### src/rtl/mld_15_7_pkg.sv
// ----------------------------------------------------------------------------
// mld_15_7_pkg
// Shared constants and types for the (15,7) cyclic code blocks.
//   N, K, R   : codeword length, message length, parity length
//   GEN_POLY  : generator g(x) = 1 + x^4 + x^6 + x^7 + x^8, bit j = g_j
//   state_e   : serial encoder frame states
// ----------------------------------------------------------------------------
package mld_15_7_pkg;

    localparam int N = 15;
    localparam int K = 7;
    localparam int R = 8;

    localparam logic [R:0] GEN_POLY = 9'b1_1101_0001;

    typedef enum logic [1:0] {
        IDLE = 2'd0,
        MSG  = 2'd1,
        PAR  = 2'd2,
        GAP  = 2'd3
    } state_e;

endpackage

### src/rtl/mld_15_7_parity_lfsr.sv
// ----------------------------------------------------------------------------
// mld_15_7_parity_lfsr
// 8-bit Galois-style division register for g(x). With feedback enabled each
// shift computes r <- (x*r + in*x^8) mod g(x); with feedback disabled it is a
// plain shift register that empties the remainder out of b7, filling with 0.
// Ports:
//   clk         in   rising-edge clock
//   reset       in   asynchronous active-low reset, clears the register
//   clear       in   synchronous clear (wins over shift)
//   shift       in   advance the register one step
//   feedback_en in   1: divide by g(x), 0: plain shift with fb forced to 0
//   in_bit      in   serial input coefficient (used when feedback_en=1)
//   b7          out  most significant remainder bit
// ----------------------------------------------------------------------------
module mld_15_7_parity_lfsr
    import mld_15_7_pkg::*;
(
    input  logic clk,
    input  logic reset,
    input  logic clear,
    input  logic shift,
    input  logic feedback_en,
    input  logic in_bit,
    output logic b7
);

    logic [R-1:0] lfsr_q;
    logic [R-1:0] lfsr_d;
    logic         fb;

    always_comb begin
        fb     = feedback_en & (in_bit ^ lfsr_q[R-1]);
        lfsr_d = lfsr_q;
        if (clear) begin
            lfsr_d = '0;
        end else if (shift) begin
            // Taps follow the generator coefficients g0..g7.
            lfsr_d[0] = fb & GEN_POLY[0];
            for (int j = 1; j < R; j++) begin
                lfsr_d[j] = lfsr_q[j-1] ^ (fb & GEN_POLY[j]);
            end
        end
    end

    always_ff @(posedge clk or negedge reset) begin
        if (!reset) begin
            lfsr_q <= '0;
        end else begin
            lfsr_q <= lfsr_d;
        end
    end

    assign b7 = lfsr_q[R-1];

endmodule

### src/rtl/mld_15_7_encoder.sv
// ----------------------------------------------------------------------------
// mld_15_7_encoder
// Systematic serial encoder for the (15,7) cyclic code. Accepts a 7-bit
// message on a valid/ready handshake and emits c14..c0 one bit per clock,
// followed by GAP_CYCLES idle cycles that form the decoder correction window.
// Parameters:
//   GAP_CYCLES  idle cycles after each codeword (0..255)
// Ports:
//   clk         in   rising-edge clock
//   reset       in   asynchronous active-low reset
//   msg_valid   in   message word offered
//   msg_ready   out  encoder accepts a message this cycle
//   message     in   [0:6] message bits, message[i] = m_i
//   code_bit    out  serial codeword bit, c14 first
//   code_valid  out  code_bit meaningful
//   code_load   out  decoder load strobe (same as code_valid)
//   code_first  out  cycle carrying c14
//   code_last   out  cycle carrying c0
// All outputs come straight from registers.
// ----------------------------------------------------------------------------
module mld_15_7_encoder
    import mld_15_7_pkg::*;
#(
    parameter int GAP_CYCLES = 15
) (
    input  logic       clk,
    input  logic       reset,
    input  logic       msg_valid,
    output logic       msg_ready,
    input  logic [0:6] message,
    output logic       code_bit,
    output logic       code_valid,
    output logic       code_load,
    output logic       code_first,
    output logic       code_last
);

    localparam logic [7:0] GAP_LAST = 8'((GAP_CYCLES > 0) ? GAP_CYCLES - 1 : 0);
    localparam logic [3:0] MSG_LAST = 4'(K - 1);
    localparam logic [3:0] PAR_LAST = 4'(R - 1);

    state_e     state_q, state_d;
    logic [3:0] bit_cnt_q, bit_cnt_d;
    logic [7:0] gap_cnt_q, gap_cnt_d;
    logic [0:6] msg_q, msg_d;
    logic       msg_ready_q, msg_ready_d;
    logic       code_bit_q, code_bit_d;
    logic       code_valid_q, code_valid_d;
    logic       code_first_q, code_first_d;
    logic       code_last_q, code_last_d;

    logic       accept;
    logic [2:0] nxt_idx;
    logic       lfsr_clear;
    logic       lfsr_shift;
    logic       lfsr_fb_en;
    logic       lfsr_in;
    logic       lfsr_b7;

    mld_15_7_parity_lfsr u_lfsr (
        .clk         (clk),
        .reset       (reset),
        .clear       (lfsr_clear),
        .shift       (lfsr_shift),
        .feedback_en (lfsr_fb_en),
        .in_bit      (lfsr_in),
        .b7          (lfsr_b7)
    );

    assign accept  = msg_valid & msg_ready_q;
    // While code_bit shows m_(6-cnt), the next message bit to load is m_(5-cnt).
    assign nxt_idx = 3'd5 - bit_cnt_q[2:0];

    // The LFSR absorbs each message bit on the same edge that loads it into
    // code_bit, so after the last MSG edge it already holds the full remainder
    // and b7 can be registered straight out as c7.
    always_comb begin
        state_d      = state_q;
        bit_cnt_d    = bit_cnt_q;
        gap_cnt_d    = gap_cnt_q;
        msg_d        = msg_q;
        msg_ready_d  = msg_ready_q;
        code_bit_d   = 1'b0;
        code_valid_d = 1'b0;
        code_first_d = 1'b0;
        code_last_d  = 1'b0;
        lfsr_clear   = 1'b0;
        lfsr_shift   = 1'b0;
        lfsr_fb_en   = 1'b0;
        lfsr_in      = 1'b0;

        unique case (state_q)
            IDLE: begin
                msg_ready_d = 1'b1;
                lfsr_clear  = 1'b1;
                if (accept) begin
                    msg_d        = message;
                    msg_ready_d  = 1'b0;
                    state_d      = MSG;
                    bit_cnt_d    = 4'd0;
                    code_bit_d   = message[6];
                    code_valid_d = 1'b1;
                    code_first_d = 1'b1;
                    lfsr_clear   = 1'b0;
                    lfsr_shift   = 1'b1;
                    lfsr_fb_en   = 1'b1;
                    lfsr_in      = message[6];
                end
            end

            MSG: begin
                code_valid_d = 1'b1;
                lfsr_shift   = 1'b1;
                if (bit_cnt_q == MSG_LAST) begin
                    // Hand over to parity: present c7 and start draining.
                    code_bit_d = lfsr_b7;
                    state_d    = PAR;
                    bit_cnt_d  = 4'd0;
                end else begin
                    code_bit_d = msg_q[nxt_idx];
                    lfsr_fb_en = 1'b1;
                    lfsr_in    = msg_q[nxt_idx];
                    bit_cnt_d  = bit_cnt_q + 4'd1;
                end
            end

            PAR: begin
                if (bit_cnt_q == PAR_LAST) begin
                    bit_cnt_d = 4'd0;
                    if (GAP_CYCLES == 0) begin
                        state_d     = IDLE;
                        msg_ready_d = 1'b1;
                    end else begin
                        state_d   = GAP;
                        gap_cnt_d = 8'd0;
                    end
                end else begin
                    code_bit_d   = lfsr_b7;
                    code_valid_d = 1'b1;
                    code_last_d  = (bit_cnt_q == PAR_LAST - 4'd1);
                    lfsr_shift   = 1'b1;
                    bit_cnt_d    = bit_cnt_q + 4'd1;
                end
            end

            GAP: begin
                if (gap_cnt_q == GAP_LAST) begin
                    state_d     = IDLE;
                    msg_ready_d = 1'b1;
                    gap_cnt_d   = 8'd0;
                end else begin
                    gap_cnt_d = gap_cnt_q + 8'd1;
                end
            end

            default: begin
                state_d = IDLE;
            end
        endcase
    end

    always_ff @(posedge clk or negedge reset) begin
        if (!reset) begin
            state_q      <= IDLE;
            bit_cnt_q    <= 4'd0;
            gap_cnt_q    <= 8'd0;
            msg_q        <= '0;
            msg_ready_q  <= 1'b0;
            code_bit_q   <= 1'b0;
            code_valid_q <= 1'b0;
            code_first_q <= 1'b0;
            code_last_q  <= 1'b0;
        end else begin
            state_q      <= state_d;
            bit_cnt_q    <= bit_cnt_d;
            gap_cnt_q    <= gap_cnt_d;
            msg_q        <= msg_d;
            msg_ready_q  <= msg_ready_d;
            code_bit_q   <= code_bit_d;
            code_valid_q <= code_valid_d;
            code_first_q <= code_first_d;
            code_last_q  <= code_last_d;
        end
    end

    assign msg_ready  = msg_ready_q;
    assign code_bit   = code_bit_q;
    assign code_valid = code_valid_q;
    assign code_load  = code_valid_q;
    assign code_first = code_first_q;
    assign code_last  = code_last_q;

endmodule

### config.mk
export PLATFORM = ihp-sg13g2
export DESIGN_NAME = mld_15_7_encoder
export DESIGN_NICKNAME = d
export VERILOG_FILES = /design/src/rtl/mld_15_7_pkg.sv /design/src/rtl/mld_15_7_parity_lfsr.sv /design/src/rtl/mld_15_7_encoder.sv
export SDC_FILE = /design/constraint.sdc
export NUM_CORES = 1
export LEC_CHECK = 0
export BUFFER_PORTS_ARGS = -buffer_cell sg13g2_buf_2
export CORE_MARGIN = 20
export CORE_UTILIZATION = 50
export CTS_CLUSTER_DIAMETER = 40
export CTS_CLUSTER_SIZE = 8
export DETAILED_ROUTE_END_ITERATION = 10
export GPL_TIMING_DRIVEN = 1
export PLACE_DENSITY = 0.76
export SETUP_SLACK_MARGIN = 0.15
export SKIP_LAST_GASP = 1
export SYNTH_ARGS = -nofsm -noshare
export SYNTH_HDL_FRONTEND = slang
export SYNTH_HIERARCHICAL = 1
export SYNTH_SLANG_ARGS = --single-unit
### constraint.sdc
create_clock -name clk -period 3.05 [get_ports clk]
set_input_delay 0.305 -clock clk [delete_from_list [all_inputs] [get_ports clk]]
set_output_delay 0.305 -clock clk [all_outputs]
set_load 0.01 [all_outputs]
# Word level (Yosys, flattened, before mapping)
# Index checks and enable logic that the tools add are counted.
# W data, S select, Z words.
# word_totals
regBits	34
inputBits	10
output_inout_bits	6
elab_cells	76
# classes
add_sub_neg	3
magnitude_cmp	1
n_eq_ne	10
n_mux	35
bitwise	7
reduce_logical	10
# ops
op	count
$mux W8	4
$pmux W8 S2	1
$mux W1	15
$mux W4	3
$pmux W4 S3	1
$add A8 B1 Y8 const B	1
$eq A4 B3 Y1 const B	2
$eq A8 B4 Y1 const B	1
$mux W2	4
$ne A2 B2 Y1 const B	4
$pmux W2 S4	1
$reduce_and A2 Y1	4
$pmux W1 S2	3
$pmux W1 S3	2
$reduce_bool A2 Y1	3
$add A4 B1 Y4 const B	1
$eq A2 B2 Y1 const B	2
$ge A4 B4 Y1 const B	1
$not A3 Y4	1
$reduce_and A4 Y1	1
$xor A1 B1 Y1	4
$bmux W1 S3	1
$reduce_bool A3 Y1	1
$sub A3 B3 Y3 const A	1
other kinds (3)	4

# Longest topological paths before layout
# Gate-level depths: netlist (run 1).
# logic_depth
depth_word	12
depth_mapped	9
ltp_nobuf	8

# Cells and area by module
# Netlist (run 1), hierarchy kept.
# modules_own_cells
module	instances	cells_each	area_each_um2	seq_area_each_um2
mld_15_7_encoder	1	163	2619.8	1273.7
mld_15_7_parity_lfsr	1	46	758.4	391.9

# Worst setup path after synthesis (run 1)
# Ideal clock, no wire load.
# synth_path
path_kind	register to register
from	register bit_cnt_q[1]
to	register u_lfsr.lfsr_q[6]
setup_time_ns	0.120
t_arrival_ns	1.219
required_time_ns	2.930
path_slack_ns	1.711
stages_incl_launch_ff	10
path_buffers	1
synth_period_minus_slack_ns	1.339
cell_sequence	dfrbpq_1 buf_1 and2_1 a221oi_1 nand4_1 nand2_1 xor2_1 nand2_2 or4_1 nand3_1
# synth_between
elab_chain_len	12
word_cells_on_any_way	19
cone_classes	1 x add/sub; 2 x eq/ne; 11 x mux; 4 x bitwise; 1 x reduce/logical
# synth_rtl
element	line_no	text
from (decl)	mld_15_7_encoder.sv:43	logic [3:0] bit_cnt_q, bit_cnt_d;
from (signal assigned)	mld_15_7_encoder.sv:175	bit_cnt_q <= bit_cnt_d;
$sub A3 B3 Y3	mld_15_7_encoder.sv:72	assign nxt_idx = 3'd5 - bit_cnt_q[2:0];
$not A3 Y4 (implied by the code)	mld_15_7_encoder.sv:122	lfsr_in = msg_q[nxt_idx];
$bmux W1 S3	mld_15_7_encoder.sv:122	
$mux W1 (implied by the code) (2 in a row)	mld_15_7_encoder.sv:122	
$mux W1 (*)	mld_15_7_encoder.sv:114	if (bit_cnt_q == MSG_LAST) begin
$pmux W1 S2 (*)	mld_15_7_encoder.sv:92	unique case (state_q)
named net lfsr_in	mld_15_7_encoder.sv:57	logic lfsr_in;
$xor A1 B1 Y1 (*)	mld_15_7_parity_lfsr.sv:32	fb = feedback_en & (in_bit ^ lfsr_q[R-1]);
$and A1 B1 Y1 (*)	mld_15_7_parity_lfsr.sv:32	
$xor A1 B1 Y1 (*)	mld_15_7_parity_lfsr.sv:40	lfsr_d[j] = lfsr_q[j-1] ^ (fb & GEN_POLY[j]);
$mux W8 (*)	mld_15_7_parity_lfsr.sv:36	end else if (shift) begin
$mux W8 (*)	mld_15_7_parity_lfsr.sv:34	if (clear) begin
to (signal assigned)	mld_15_7_parity_lfsr.sv:49	lfsr_q <= lfsr_d;
to (decl)	mld_15_7_parity_lfsr.sv:27	logic [R-1:0] lfsr_q;
# Mark *: on every way through the listed nets, which the timed path passes. The rest lies on a longest branch. The select of a mux whose other input is x is not followed.
# A chain may end at the register's enable or synchronous reset.

# Final worst setup path (run 1)
# layout_path
from	register bit_cnt_q[0]
to	register u_lfsr.lfsr_q[7]
# layout_between
word_cells_on_any_way	19
cone_classes	1 x add/sub; 2 x eq/ne; 11 x mux; 4 x bitwise; 1 x reduce/logical
# layout_rtl
element	line_no	text
$eq A4 B3 Y1	mld_15_7_encoder.sv:128	if (bit_cnt_q == PAR_LAST) begin
$mux W1	--	
$pmux W1 S3	--	
named net code_valid_d	mld_15_7_encoder.sv:48	logic code_valid_q, code_valid_d;
$reduce_bool A2 Y1 (no line)	--	
# The timed path passes the listed nets, and every way through them passes these cells. The select of a mux whose other input is x is not followed.

==> metrics.md, run 1 <==
| Metric | Value |
|---|---|
| Iter 0 DRT Violations | 59 |
| Final setup viols | 0 |
| Crit path max fanout | 8 |
| Clock group share of total power | 0.134 |
| Data required time of the critical path | 3.15 ns |
| PwrDens | 444 nW/um^2 |
| WP buf/inv | 3 |
| Pleak | 0.189 uW |
| Kind of critical path | register to register |
| Crit Reg-Reg Endpoint | u_lfsr/lfsr_q[7] |
| Root buf cell | buf_4 |
| Total area of sequential cells | 1670 um^2 |
| Share of cells above drive strength 1 | 0.121 |
| Reg2reg path depth | 8 |
| Largest net degree at the start of global routing | 9 |
| Final Max Tran Viols | 0 |
| Switching share of power | 0.299 |
| Multi-input gate area | 1540 um^2 |
| Sequential area share after synthesis | 0.493 |
| Antenna-violating nets left | 0 |
| Worst hold path type | input pin to async pin |
| Vias in the first global route | 1,539 |
| Crit path time final | 1.61 ns |
| Top cell type's share of synthesized area | 0.493 |
| Die height | 122 um |
| Switching power | 493 uW |
| Synth area leader | dfrbpq_1 |
| Slowest library cell on the worst path | o21ai_1 |
| Hold buffer count at cts | 0 |
| Reg clk slew, reported paths | 0.04 ns |
| Worst setup SP type | register |
| WL per Instance | 22.6 um |
| Post-cts sizing count | 0 |
| Post-route DRC | 0 |
| Antenna violations before repair | 0 |
| Worst skew pair latency | 0.22 ns |
| P_int | 1150 uW |
| Delay-heaviest family, CP | compound AO/OA/AOI/OAI gates |
| IO Port Bufs | 15 |
| Nets | 254 |
| Status | complete, no violations |
| Via count | 1,538 |
| Number of diodes | 0 |
| Die X | 122 um |
| Routed WL | 5.60 mm |
| Clk sinks | 34 |
| First-pass DRT Iterations | 4 |
| Final Hold Violating Endpoints | 0 |
| Critical Path AT | 1.71 ns |
| Starting Density | 0.522 |
| Combinational share of power | 0.325 |
| Critical path endpoint category | register |
| Final total power | 1650 uW |
| Tap Count | 0 |
| Post-CTS setup buffers | 0 |
| Full die area | 14,900 um^2 |
| Mapped Cells | 209 |
| Flops & latches, synth | 34 |
| Tcrit/Tclk final | 0.527 |
| CTS tree | built |
| Top_reg_cell synth | dfrbpq_1 |
| Total GRT Usage | 0.0567 |
| Warnings from Yosys | 4 |
| Synth area leaders | dfrbpq_1 49%, mux2_1 5.4%, nand2_1 5.4% |
| CTS max path bufs | 2 |
| Global route total overflow | 0 |
| FF-to-FF setup slack | 1.44 ns |
| Final Skew | 0.00457 ns |
| Avg Inst Size Synth | 16.2 um^2 |
| Count of different cell masters after synthesis | 31 |
| Cell count along the critical path | 8 |
| Site Rows | 21 |
| Hpwl dp | 4.24 mm |
| Worst rel slew slack | 0.894 |
| Slowest stage delay, CP | 0.26 ns |
| Boundary Pins | 16 |
| Worst slew pin tran | 0.265 ns |
| Area grow syn2layout | 9.77% |
| Synthesized Nets | 219 |
| Total CTS buffers | 9 |
| Fmax achieved | 622 MHz |
| Peak VDD IR | 2850 uV |
| FILL cells | 358 |
| CP cell instances | buf_1 -> nand3_1 -> o21ai_1 -> a21oi_1 -> inv_2 -> buf_1 -> a221oi_1 -> a21oi_1 |
| Netlist Area Pre-Place | 3380 um^2 |
| RePlAce Congestion | 0.486 |
| Pins over their fanout limit | 0 |
| First-pass GRT wire length | 9.11 mm |
| H-tree lvl count | 3 |
| Core Region | 6480 um^2 |
| Max-cap violations | 0 |
| RSZ-0062 raised after global routing | false |
| Flop pwr share | 0.541 |
| Avg Vias per Cell | 6.20 |
| Reg-to-Reg Start | bit_cnt_q[0] |
| Setup TNS | 0 ns |
## registers in the layout, indices dropped and copies added (netlist names), 2 cells and up
| signal | flops |
|---|---|
| gap_cnt_q | 8 |
| u_lfsr/lfsr_q | 8 |
| msg_q | 7 |
| bit_cnt_q | 4 |
| state_q | 2 |
## cells in the mapped netlist (6+ instances only)
cell / instances
nor3_1: 7
dfrbpq_1: 34
inv_1: 14
nand2_1: 25
o21ai_1: 13
or2_1: 6
a21oi_1: 17
and2_1: 6
nand3_1: 13
mux2_1: 10
nor2_1: 9
## layout by cell type (no fill, tap or decap), types with 7 or more instances in the layout
master and n:
dfrbpq_1 34, nand2_1 25, inv_1 20, a21oi_1 17
buf_1 16, buf_2 15, o21ai_1 13, nand3_1 13
mux2_1 10, nor2_1 9, buf_4 9, nor3_1 7
## per-layer routing
layer | up-vias | routed length [um] | GRT usage | share of wire
Metal5 | - | 0 | 0 | 0
Metal3 | 20 | 2530 | 0.0948 | 0.45
Metal2 | 688 | 2910 | 0.137 | 0.52
Metal4 | 0 | 151 | 0 | 0.027
Metal1 | 830 | - | - | -
## logic make-up (layout without fill, tap and decap cells)
logic type | count (synthesis) | after routing | synth area share
XOR/XNOR | 2 | 2 | 0.00859
AO/OA/AOI/OAI | 42 | 42 | 0.125
flip-flops | 34 | 34 | 0.493
AND/OR/NAND/NOR | 99 | 99 | 0.270
multiplexers | 10 | 10 | 0.0537
buffers and inverters | 22 | 61 | 0.0499
## worst max-delay path by stage
stage                             from               end  slack, ns
final                     bit_cnt_q[0]  u_lfsr/lfsr_q[7]       1.44
after global routing      bit_cnt_q[0]  u_lfsr/lfsr_q[4]       1.31
after CTS                 bit_cnt_q[1]  u_lfsr/lfsr_q[4]       1.47
after detailed placement  bit_cnt_q[0]  u_lfsr/lfsr_q[4]       1.46
after global placement    bit_cnt_q[1]  u_lfsr/lfsr_q[6]       1.51
after floorplan           bit_cnt_q[1]  u_lfsr/lfsr_q[6]       1.71
## final cells by class
class | instances | share of cell area
multi-input cells | 153 | 0.416
clock buffers | 9 | 0.0352
inverters | 15 | 0.0225
flip-flops and latches | 34 | 0.449
clock inverters | 6 | 0.00881
repair buffers | 31 | 0.0680
## per-stage QoR
stage                     hold WS [ns]  std cells  utilization  cell area (um^2)  worst slack (ns)
after floorplan                  0.273        209            -              3380              1.71
after CTS                        0.253        248        0.573              3710              1.47
after detailed placement         0.285        233        0.547              3550              1.46
after global placement           0.288        233        0.547              3550              1.51
after global routing             0.243        248        0.573              3710              1.31
final                            0.266        248        0.573              3710              1.44
## power by group through the flow
stage	sequential, uW	clock (uW)	combinational [uW]
finish	891	221	535
global route	905	243	590
CTS	890	225	534
detailed placement	896	0	532
global placement	893	0	520
floorplan	875	0	425
Note: power is estimated with default switching activity, not from simulation.
==> inputs of run 2 (changes only) <==
Settings changed: PLACE_DENSITY 0.76 to 0.79.
Clock period 3.05 ns to 1.4 ns, I/O delays scaled along.
==> run 2 against run 1 <==
  * Sequential share of layout area decreased by 3.5 points
  * Routed wire length increased by 9.3%
  * Sequential power increased by 120%
  * Clock skew increased by 0.00074 ns
  * Die area unchanged
  * Count of clock-buffer cells in the layout increased by 1
  * Non-clock buffer count increased by 32
  * Total power increased by 140%
  * Critical path depth increased by 3
  * Critical endpoint is now code_bit
==> metrics.md, run 2 (synthesized netlist as in run 1, its figures left out) <==
| Metric | Value |
|---|---|
| Crit path max fanout | 7 (-1) |
| Most common cell after layout, fill and taps aside | buf_1 |
| Routed WL | 6.12 mm (+9.3%) |
| Post-route DRC | 0 (unchanged) |
| Worst setup SP type | register |
| Reg clk slew, reported paths | 0.04 ns (about the same) |
| Site Rows | 21 (unchanged) |
| Setup TNS | 0 ns (unchanged) |
| Worst hold path type | input pin to register |
| Full die area | 14,900 um^2 (unchanged) |
| Biggest regs | gap_cnt_q x8, u_lfsr/lfsr_q x8, msg_q x7 |
| WHS Path Cells | 2 |
| Status | complete, no violations |
| FF-to-FF setup slack | 0.1 ns (-1.34 ns) |
| Tap Count | 0 (unchanged) |
| RSZ-0062 raised after global routing | true |
| Core Region | 6480 um^2 (unchanged) |
| CP cell instances | nor2b_1 -> a221oi_1 -> nand4_1 -> buf_1 -> buf_1 -> buf_1 -> buf_1 -> buf_1 -> buf_1 -> buf_1 -> nand3_1 |
| Max-cap violations | 0 (unchanged) |
| Hold Path Sink | msg_q[2] |
| Reg-to-Reg Start | bit_cnt_q[0] |
| Pleak | 0.174 uW (-7.9%) |
| CTS max path bufs | 2 (unchanged) |
| Slowest stage delay, CP | 0.21 ns (-0.05 ns) |
| Root buf cell | buf_4 |
| Share of cells above drive strength 1 | 0.174 (+0.0534) |
| WP buf/inv | 7 (+4) |
| Hold buffer count at cts | 0 (unchanged) |
| Kind of critical path | register to register |
| WL Metal2 | 3.22 mm (+11%) |
| H-tree lvl count | 3 (unchanged) |
| Crit Reg-Reg Endpoint | code_bit |
| Routed wl Metal3 | 2.70 mm (+6.5%) |
| WL per Instance | 21.8 um (-3.5%) |
| Via count | 1,674 (+8.8%) |
| Antenna-violating nets left | 0 (unchanged) |
| Wire length on Metal4 | 197 um (+30%) |
| Area grow syn2layout | 19.7% |
| First-pass DRT Iterations | 4 (unchanged) |
| Nets | 286 (+13%) |
| Avg Vias per Cell | 5.96 (-3.9%) |
| Cell mode on critical path | buf_1 |
| Die height | 122 um (unchanged) |
| Placed cells | 239 (+2.6%) |
| Critical path endpoint category | register |
| Final std cells w/o fill | 281 (+13%) |
| Iter 0 DRT Violations | 140 (+140%) |
| Fmax achieved | 768 MHz (+24%) |
| Final Max Tran Viols | 0 (unchanged) |
| Largest net degree at the start of global routing | 9 (unchanged) |
| Slowest library cell on the worst path | dfrbpq_2 |
| Data required time of the critical path | 1.50 ns (-1.65 ns) |
| Global route total overflow | 0 (unchanged) |
| Critical Path AT | 1.40 ns (-0.31 ns) |
| Worst rel slew slack | 0.898 (+0.00336) |
| CTS tree | built |
| IO Port Bufs | 15 (unchanged) |
| Final setup viols | 0 (unchanged) |
| Worst Min Path Start | message[2] |
| Tcrit/Tclk final | 0.930 (+0.402) |
| Antenna violations before repair | 0 (unchanged) |
| Delay-heaviest family, CP | buffers and inverters |
| Hpwl dp | 4.25 mm (+0.26%) |
| Starting Density | 0.522 (unchanged) |
| Crit path time final | 1.30 ns (-0.307 ns) |
| RePlAce Congestion | 0.486 (about the same) |
| Most frequent cells in the layout | 40 x buf_1, 30 x dfrbpq_1, 23 x nand2_1, 20 x inv_1, 20 x buf_2 |
| PwrDens | 981 nW/um^2 (+120%) |
| Boundary Pins | 16 (unchanged) |
| Vias in the first global route | 1,631 (+6.0%) |
| First-pass GRT wire length | 9.41 mm (+3.3%) |
| Worst slew pin tran | 0.257 ns (-0.00841 ns) |
| Total GRT Usage | 0.0590 (+0.00226) |
| Final Skew | 0.00532 ns (+0.000741 ns) |
| Die X | 122 um (unchanged) |
| Worst skew pair latency | 0.22 ns (about the same) |
| Number of diodes | 0 (unchanged) |
| Peak VDD IR | 9340 uV (+230%) |
| Clk sinks | 34 (unchanged) |
| Final Hold Violating Endpoints | 0 (unchanged) |
| Total CTS buffers | 9 (unchanged) |
| Reg2reg path depth | 11 (+3) |
| Crit. Startpoint | bit_cnt_q[0] |
| Pins over their fanout limit | 0 (unchanged) |
[run 2: changes by cell type in the layout (fill, tap and decap cells not counted), sizes merged]
cell / before / now
buf: 40 / 73
[run 2: metal layers]
metal   part of all wire  GRT usage
Metal2              0.53      0.145
Metal4             0.032          0
Metal3              0.44     0.0968
Metal5                 0          0
[run 2: worst max path at each step]
stage                                  end  slack (ns)  cells after the start
after floorplan           u_lfsr/lfsr_q[6]        0.14                      9
after global placement    u_lfsr/lfsr_q[4]        0.11                      9
after detailed placement  u_lfsr/lfsr_q[6]        0.07                      9
after CTS                 u_lfsr/lfsr_q[4]        0.15                      8
after global routing              code_bit        0.01                     11
final                             code_bit         0.1                     11
[run 2: stage by stage]
step	power, uW	setup WS [ns]	area, um^2	hold WS, ns	utilization
5_1_grt	4190	0.0148	4040	0.0810	0.624
6_report	3970	0.0983	4040	0.107	0.624
2_1_floorplan	2890	0.140	3420	0.237	-
3_3_place_gp	3110	0.109	3600	0.279	0.555
4_1_cts	3760	0.151	3870	0.0962	0.597
3_5_place_dp	3140	0.0677	3600	0.290	0.555
[run 2: timing repair]
action	CTS	global route
setup buffers	12	14
endpoints found under the setup margin	7	16
gates resized for setup	5	12
hold endpoints to repair	0	0
pin swaps	3	6
[run 2: final cells by class]
cell class / instances / area (um^2)
flip-flops and latches: 34 / 1670
clock inverters: 6 / 32.7
multi-input cells: 153 / 1570
fillers: 335 / 2430
clock buffers: 10 / 138
repair buffers: 63 / 550
inverters: 15 / 83.5
[run 2: power by group]
part	total, uW	switching, uW	internal [uW]
clock	490	234	256
sequential	1950	161	1790
combinational	1530	792	738
total	3970	1190	2780
==> inputs of run 3 (changes only) <==
Settings changed: REMOVE_ABC_BUFFERS set to 1.
==> run 3 against run 2 <==
  * Register-to-register slack improved by 0.04 ns
  * Sequential power about the same
  * Combinational power fell by 9%
  * Global-route usage fell by 0.13 points
  * Cell count is 5.0% lower
  * Non-clock buffer count shrank 13
  * Clock skew rose by 0.00063 ns
  * Via count down 2.9%
  * Count of clock-buffer cells in the layout shrank 1
  * Critical path type unchanged
  * Highest routed layer unchanged
==> metrics.md, run 3 (synthesized netlist as in run 1, its figures left out) <==
| Metric | Value |
|---|---|
| RSZ-0062 raised after global routing | true |
| Delay-heaviest family, CP | simple AND/OR/NAND/NOR gates |
| Critical Path AT | 1.36 ns (-0.04 ns) |
| Wire length on Metal4 | 152 um (-23%) |
| Tap Count | 0 (unchanged) |
| CTS max path bufs | 2 (unchanged) |
| Starting Density | 0.522 (unchanged) |
| Data required time of the critical path | 1.50 ns (about the same) |
| Pins over their fanout limit | 0 (unchanged) |
| Cell mode on critical path | nand2_2 |
| Post-route DRC | 0 (unchanged) |
| Boundary Pins | 16 (unchanged) |
| Routed WL | 5.87 mm (-4.0%) |
| WL per Instance | 22.0 um (+1.1%) |
| Global route total overflow | 0 (unchanged) |
| Area grow syn2layout | 15.9% |
| Die height | 122 um (unchanged) |
| Most common cell after layout, fill and taps aside | dfrbpq_1 |
| Full die area | 14,900 um^2 (unchanged) |
| Metal3 Use GR | 0.0928 (-0.00396) |
| Worst setup SP type | register |
| Final std cells w/o fill | 267 (-5.0%) |
| Reg clk slew, reported paths | 0.04 ns (about the same) |
| Busiest grt layer | Metal2 |
| PwrDens | 975 nW/um^2 (-0.66%) |
| Root buf cell | buf_4 |
| Worst Min Path Start | message[1] |
| Worst skew pair latency | 0.22 ns (about the same) |
| Crit path time final | 1.26 ns (-0.0399 ns) |
| Die X | 122 um (unchanged) |
| RePlAce Congestion | 0.489 (+0.49%) |
| Number of diodes | 0 (unchanged) |
| Status | complete, no violations |
| Kind of critical path | register to register |
| Tcrit/Tclk final | 0.901 (-0.0285) |
| WP buf/inv | 0 (-7) |
| Avg Vias per Cell | 6.09 (+2.2%) |
| Final Max Tran Viols | 0 (unchanged) |
| Crit path max fanout | 6 (-1) |
| WHS Path Cells | 2 (unchanged) |
| FILL cells | 355 (+6.0%) |
| Antenna-violating nets left | 0 (unchanged) |
| First-pass GRT wire length | 9.30 mm (-1.1%) |
| Final hold slack | 0.108 ns (+0.00128 ns) |
| Total CTS buffers | 9 (unchanged) |
| H-tree lvl count | 3 (unchanged) |
| Reg2reg path depth | 8 (-3) |
| Final total power | 3820 uW (-3.8%) |
| Total area of sequential cells | 1670 um^2 (-0.11%) |
| Nets | 273 (-4.5%) |
| Fmax achieved | 793 MHz (+3.2%) |
| Peak VDD IR | 8230 uV (-12%) |
| Worst rel slew slack | 0.900 (+0.00262) |
| Slowest stage delay, CP | 0.22 ns (about the same) |
| FF-to-FF setup slack | 0.14 ns (+0.04 ns) |
| Vias in the first global route | 1,584 (-2.9%) |
| IO Port Bufs | 15 (unchanged) |
| Multi-input gate area | 1570 um^2 (+0.12%) |
| Biggest regs | gap_cnt_q x8, u_lfsr/lfsr_q x8, msg_q x7 |
| Setup WS post-layout | 0.138 ns (+0.0399 ns) |
| Metal4 Track Usage GR | 0 (unchanged) |
| First-pass DRT Iterations | 4 (unchanged) |
| Site Rows | 21 (unchanged) |
| Critical path endpoint category | register |
| Crit Reg-Reg Endpoint | u_lfsr/lfsr_q[4] |
| Antenna violations before repair | 0 (unchanged) |
| Share of cells above drive strength 1 | 0.187 (+0.0129) |
| Core Region | 6480 um^2 (unchanged) |
| Slowest library cell on the worst path | dfrbpq_2 |
| Reg-to-Reg Start | bit_cnt_q[0] |
| Final Skew | 0.00594 ns (+0.000628 ns) |
| Setup WS pre-CTS | 0.0750 ns (+0.00723 ns) |
| WL Metal2 | 3.16 mm (-1.8%) |
| Final setup viols | 0 (unchanged) |
| Worst slew pin tran | 0.250 ns (-0.00658 ns) |
| Metal2 track demand over resource | 0.144 (-0.000977) |
| CTS tree | built |
| Cell count along the critical path | 8 (-3) |
| Largest net degree at the start of global routing | 9 (unchanged) |
| Pleak | 0.178 uW (+2.7%) |
| Hpwl dp | 4.24 mm (-0.33%) |
| Hold Path Sink | msg_q[1] |
| CP cell instances | nor2b_2 -> a221oi_1 -> nand4_1 -> nand2_2 -> xor2_1 -> nand2_2 -> or4_1 -> nand3_1 |
| Clk sinks | 34 (unchanged) |
| Iter 0 DRT Violations | 125 (-11%) |
| Placed cells | 242 (+1.3%) |
| Setup TNS | 0 ns (unchanged) |
| Routed wl Metal3 | 2.56 mm (-5.2%) |
| Total GRT Usage | 0.0576 (-0.00134) |
| Worst hold path type | input pin to register |
| Final Hold Violating Endpoints | 0 (unchanged) |
| Most frequent cells in the layout | 31 x dfrbpq_1, 25 x buf_2, 24 x nand2_1, 24 x buf_1, 20 x inv_1 |
| Max-cap violations | 0 (unchanged) |
| Via count | 1,626 (-2.9%) |
==> run 3: cell types whose count changed in the layout (fill, tap and decap cells not counted), moves of 2 or more <==
cell / change
buf_1: -16
buf_2: +5
a21oi_1: -2
a21oi_2: +2
buf_8: -2
==> run 3: final cells by class <==
class,count,area share
timing repair buffer,50,0.108
clock buffer,9,0.0334
inverter,15,0.0222
sequential,34,0.427
multi-input combinational,153,0.401
clock inverter,6,0.00834
==> run 3: layer usage <==
layer / share of wire / vias to the layer above
Metal4: 0.026 / 0
Metal1: - / 872
Metal3: 0.44 / 25
Metal5: 0 / -
Metal2: 0.54 / 729
==> run 3: repair_timing <==
item,CTS,global route
hold buffers,0,0
setup endpoints to repair,6,14
pin swaps,7,12
setup buffers,6,4
gates resized for setup,7,12
==> run 3: power by group <==
part,switching (uW),internal (uW)
logic,755,633
registers,164,1780
clock network,232,248
total,1150,2670
==> run 3: metrics by stage <==
step / util / area [um^2]
floorplan: - / 3290
global placement: 0.558 / 3620
detailed placement: 0.558 / 3620
CTS: 0.593 / 3840
global route: 0.604 / 3920
finish: 0.604 / 3920
==> run 3: worst max path at each step <==
| stage | start | to | slack [ns] |
|---|---|---|---|
| floorplan | bit_cnt_q[0] | u_lfsr/lfsr_q[7] | 0.04 |
| global placement | bit_cnt_q[2] | u_lfsr/lfsr_q[4] | 0.11 |
| detailed placement | bit_cnt_q[2] | u_lfsr/lfsr_q[4] | 0.07 |
| CTS | bit_cnt_q[2] | u_lfsr/lfsr_q[4] | 0.16 |
| global route | bit_cnt_q[0] | u_lfsr/lfsr_q[4] | 0.05 |
| finish | bit_cnt_q[0] | u_lfsr/lfsr_q[4] | 0.14 |
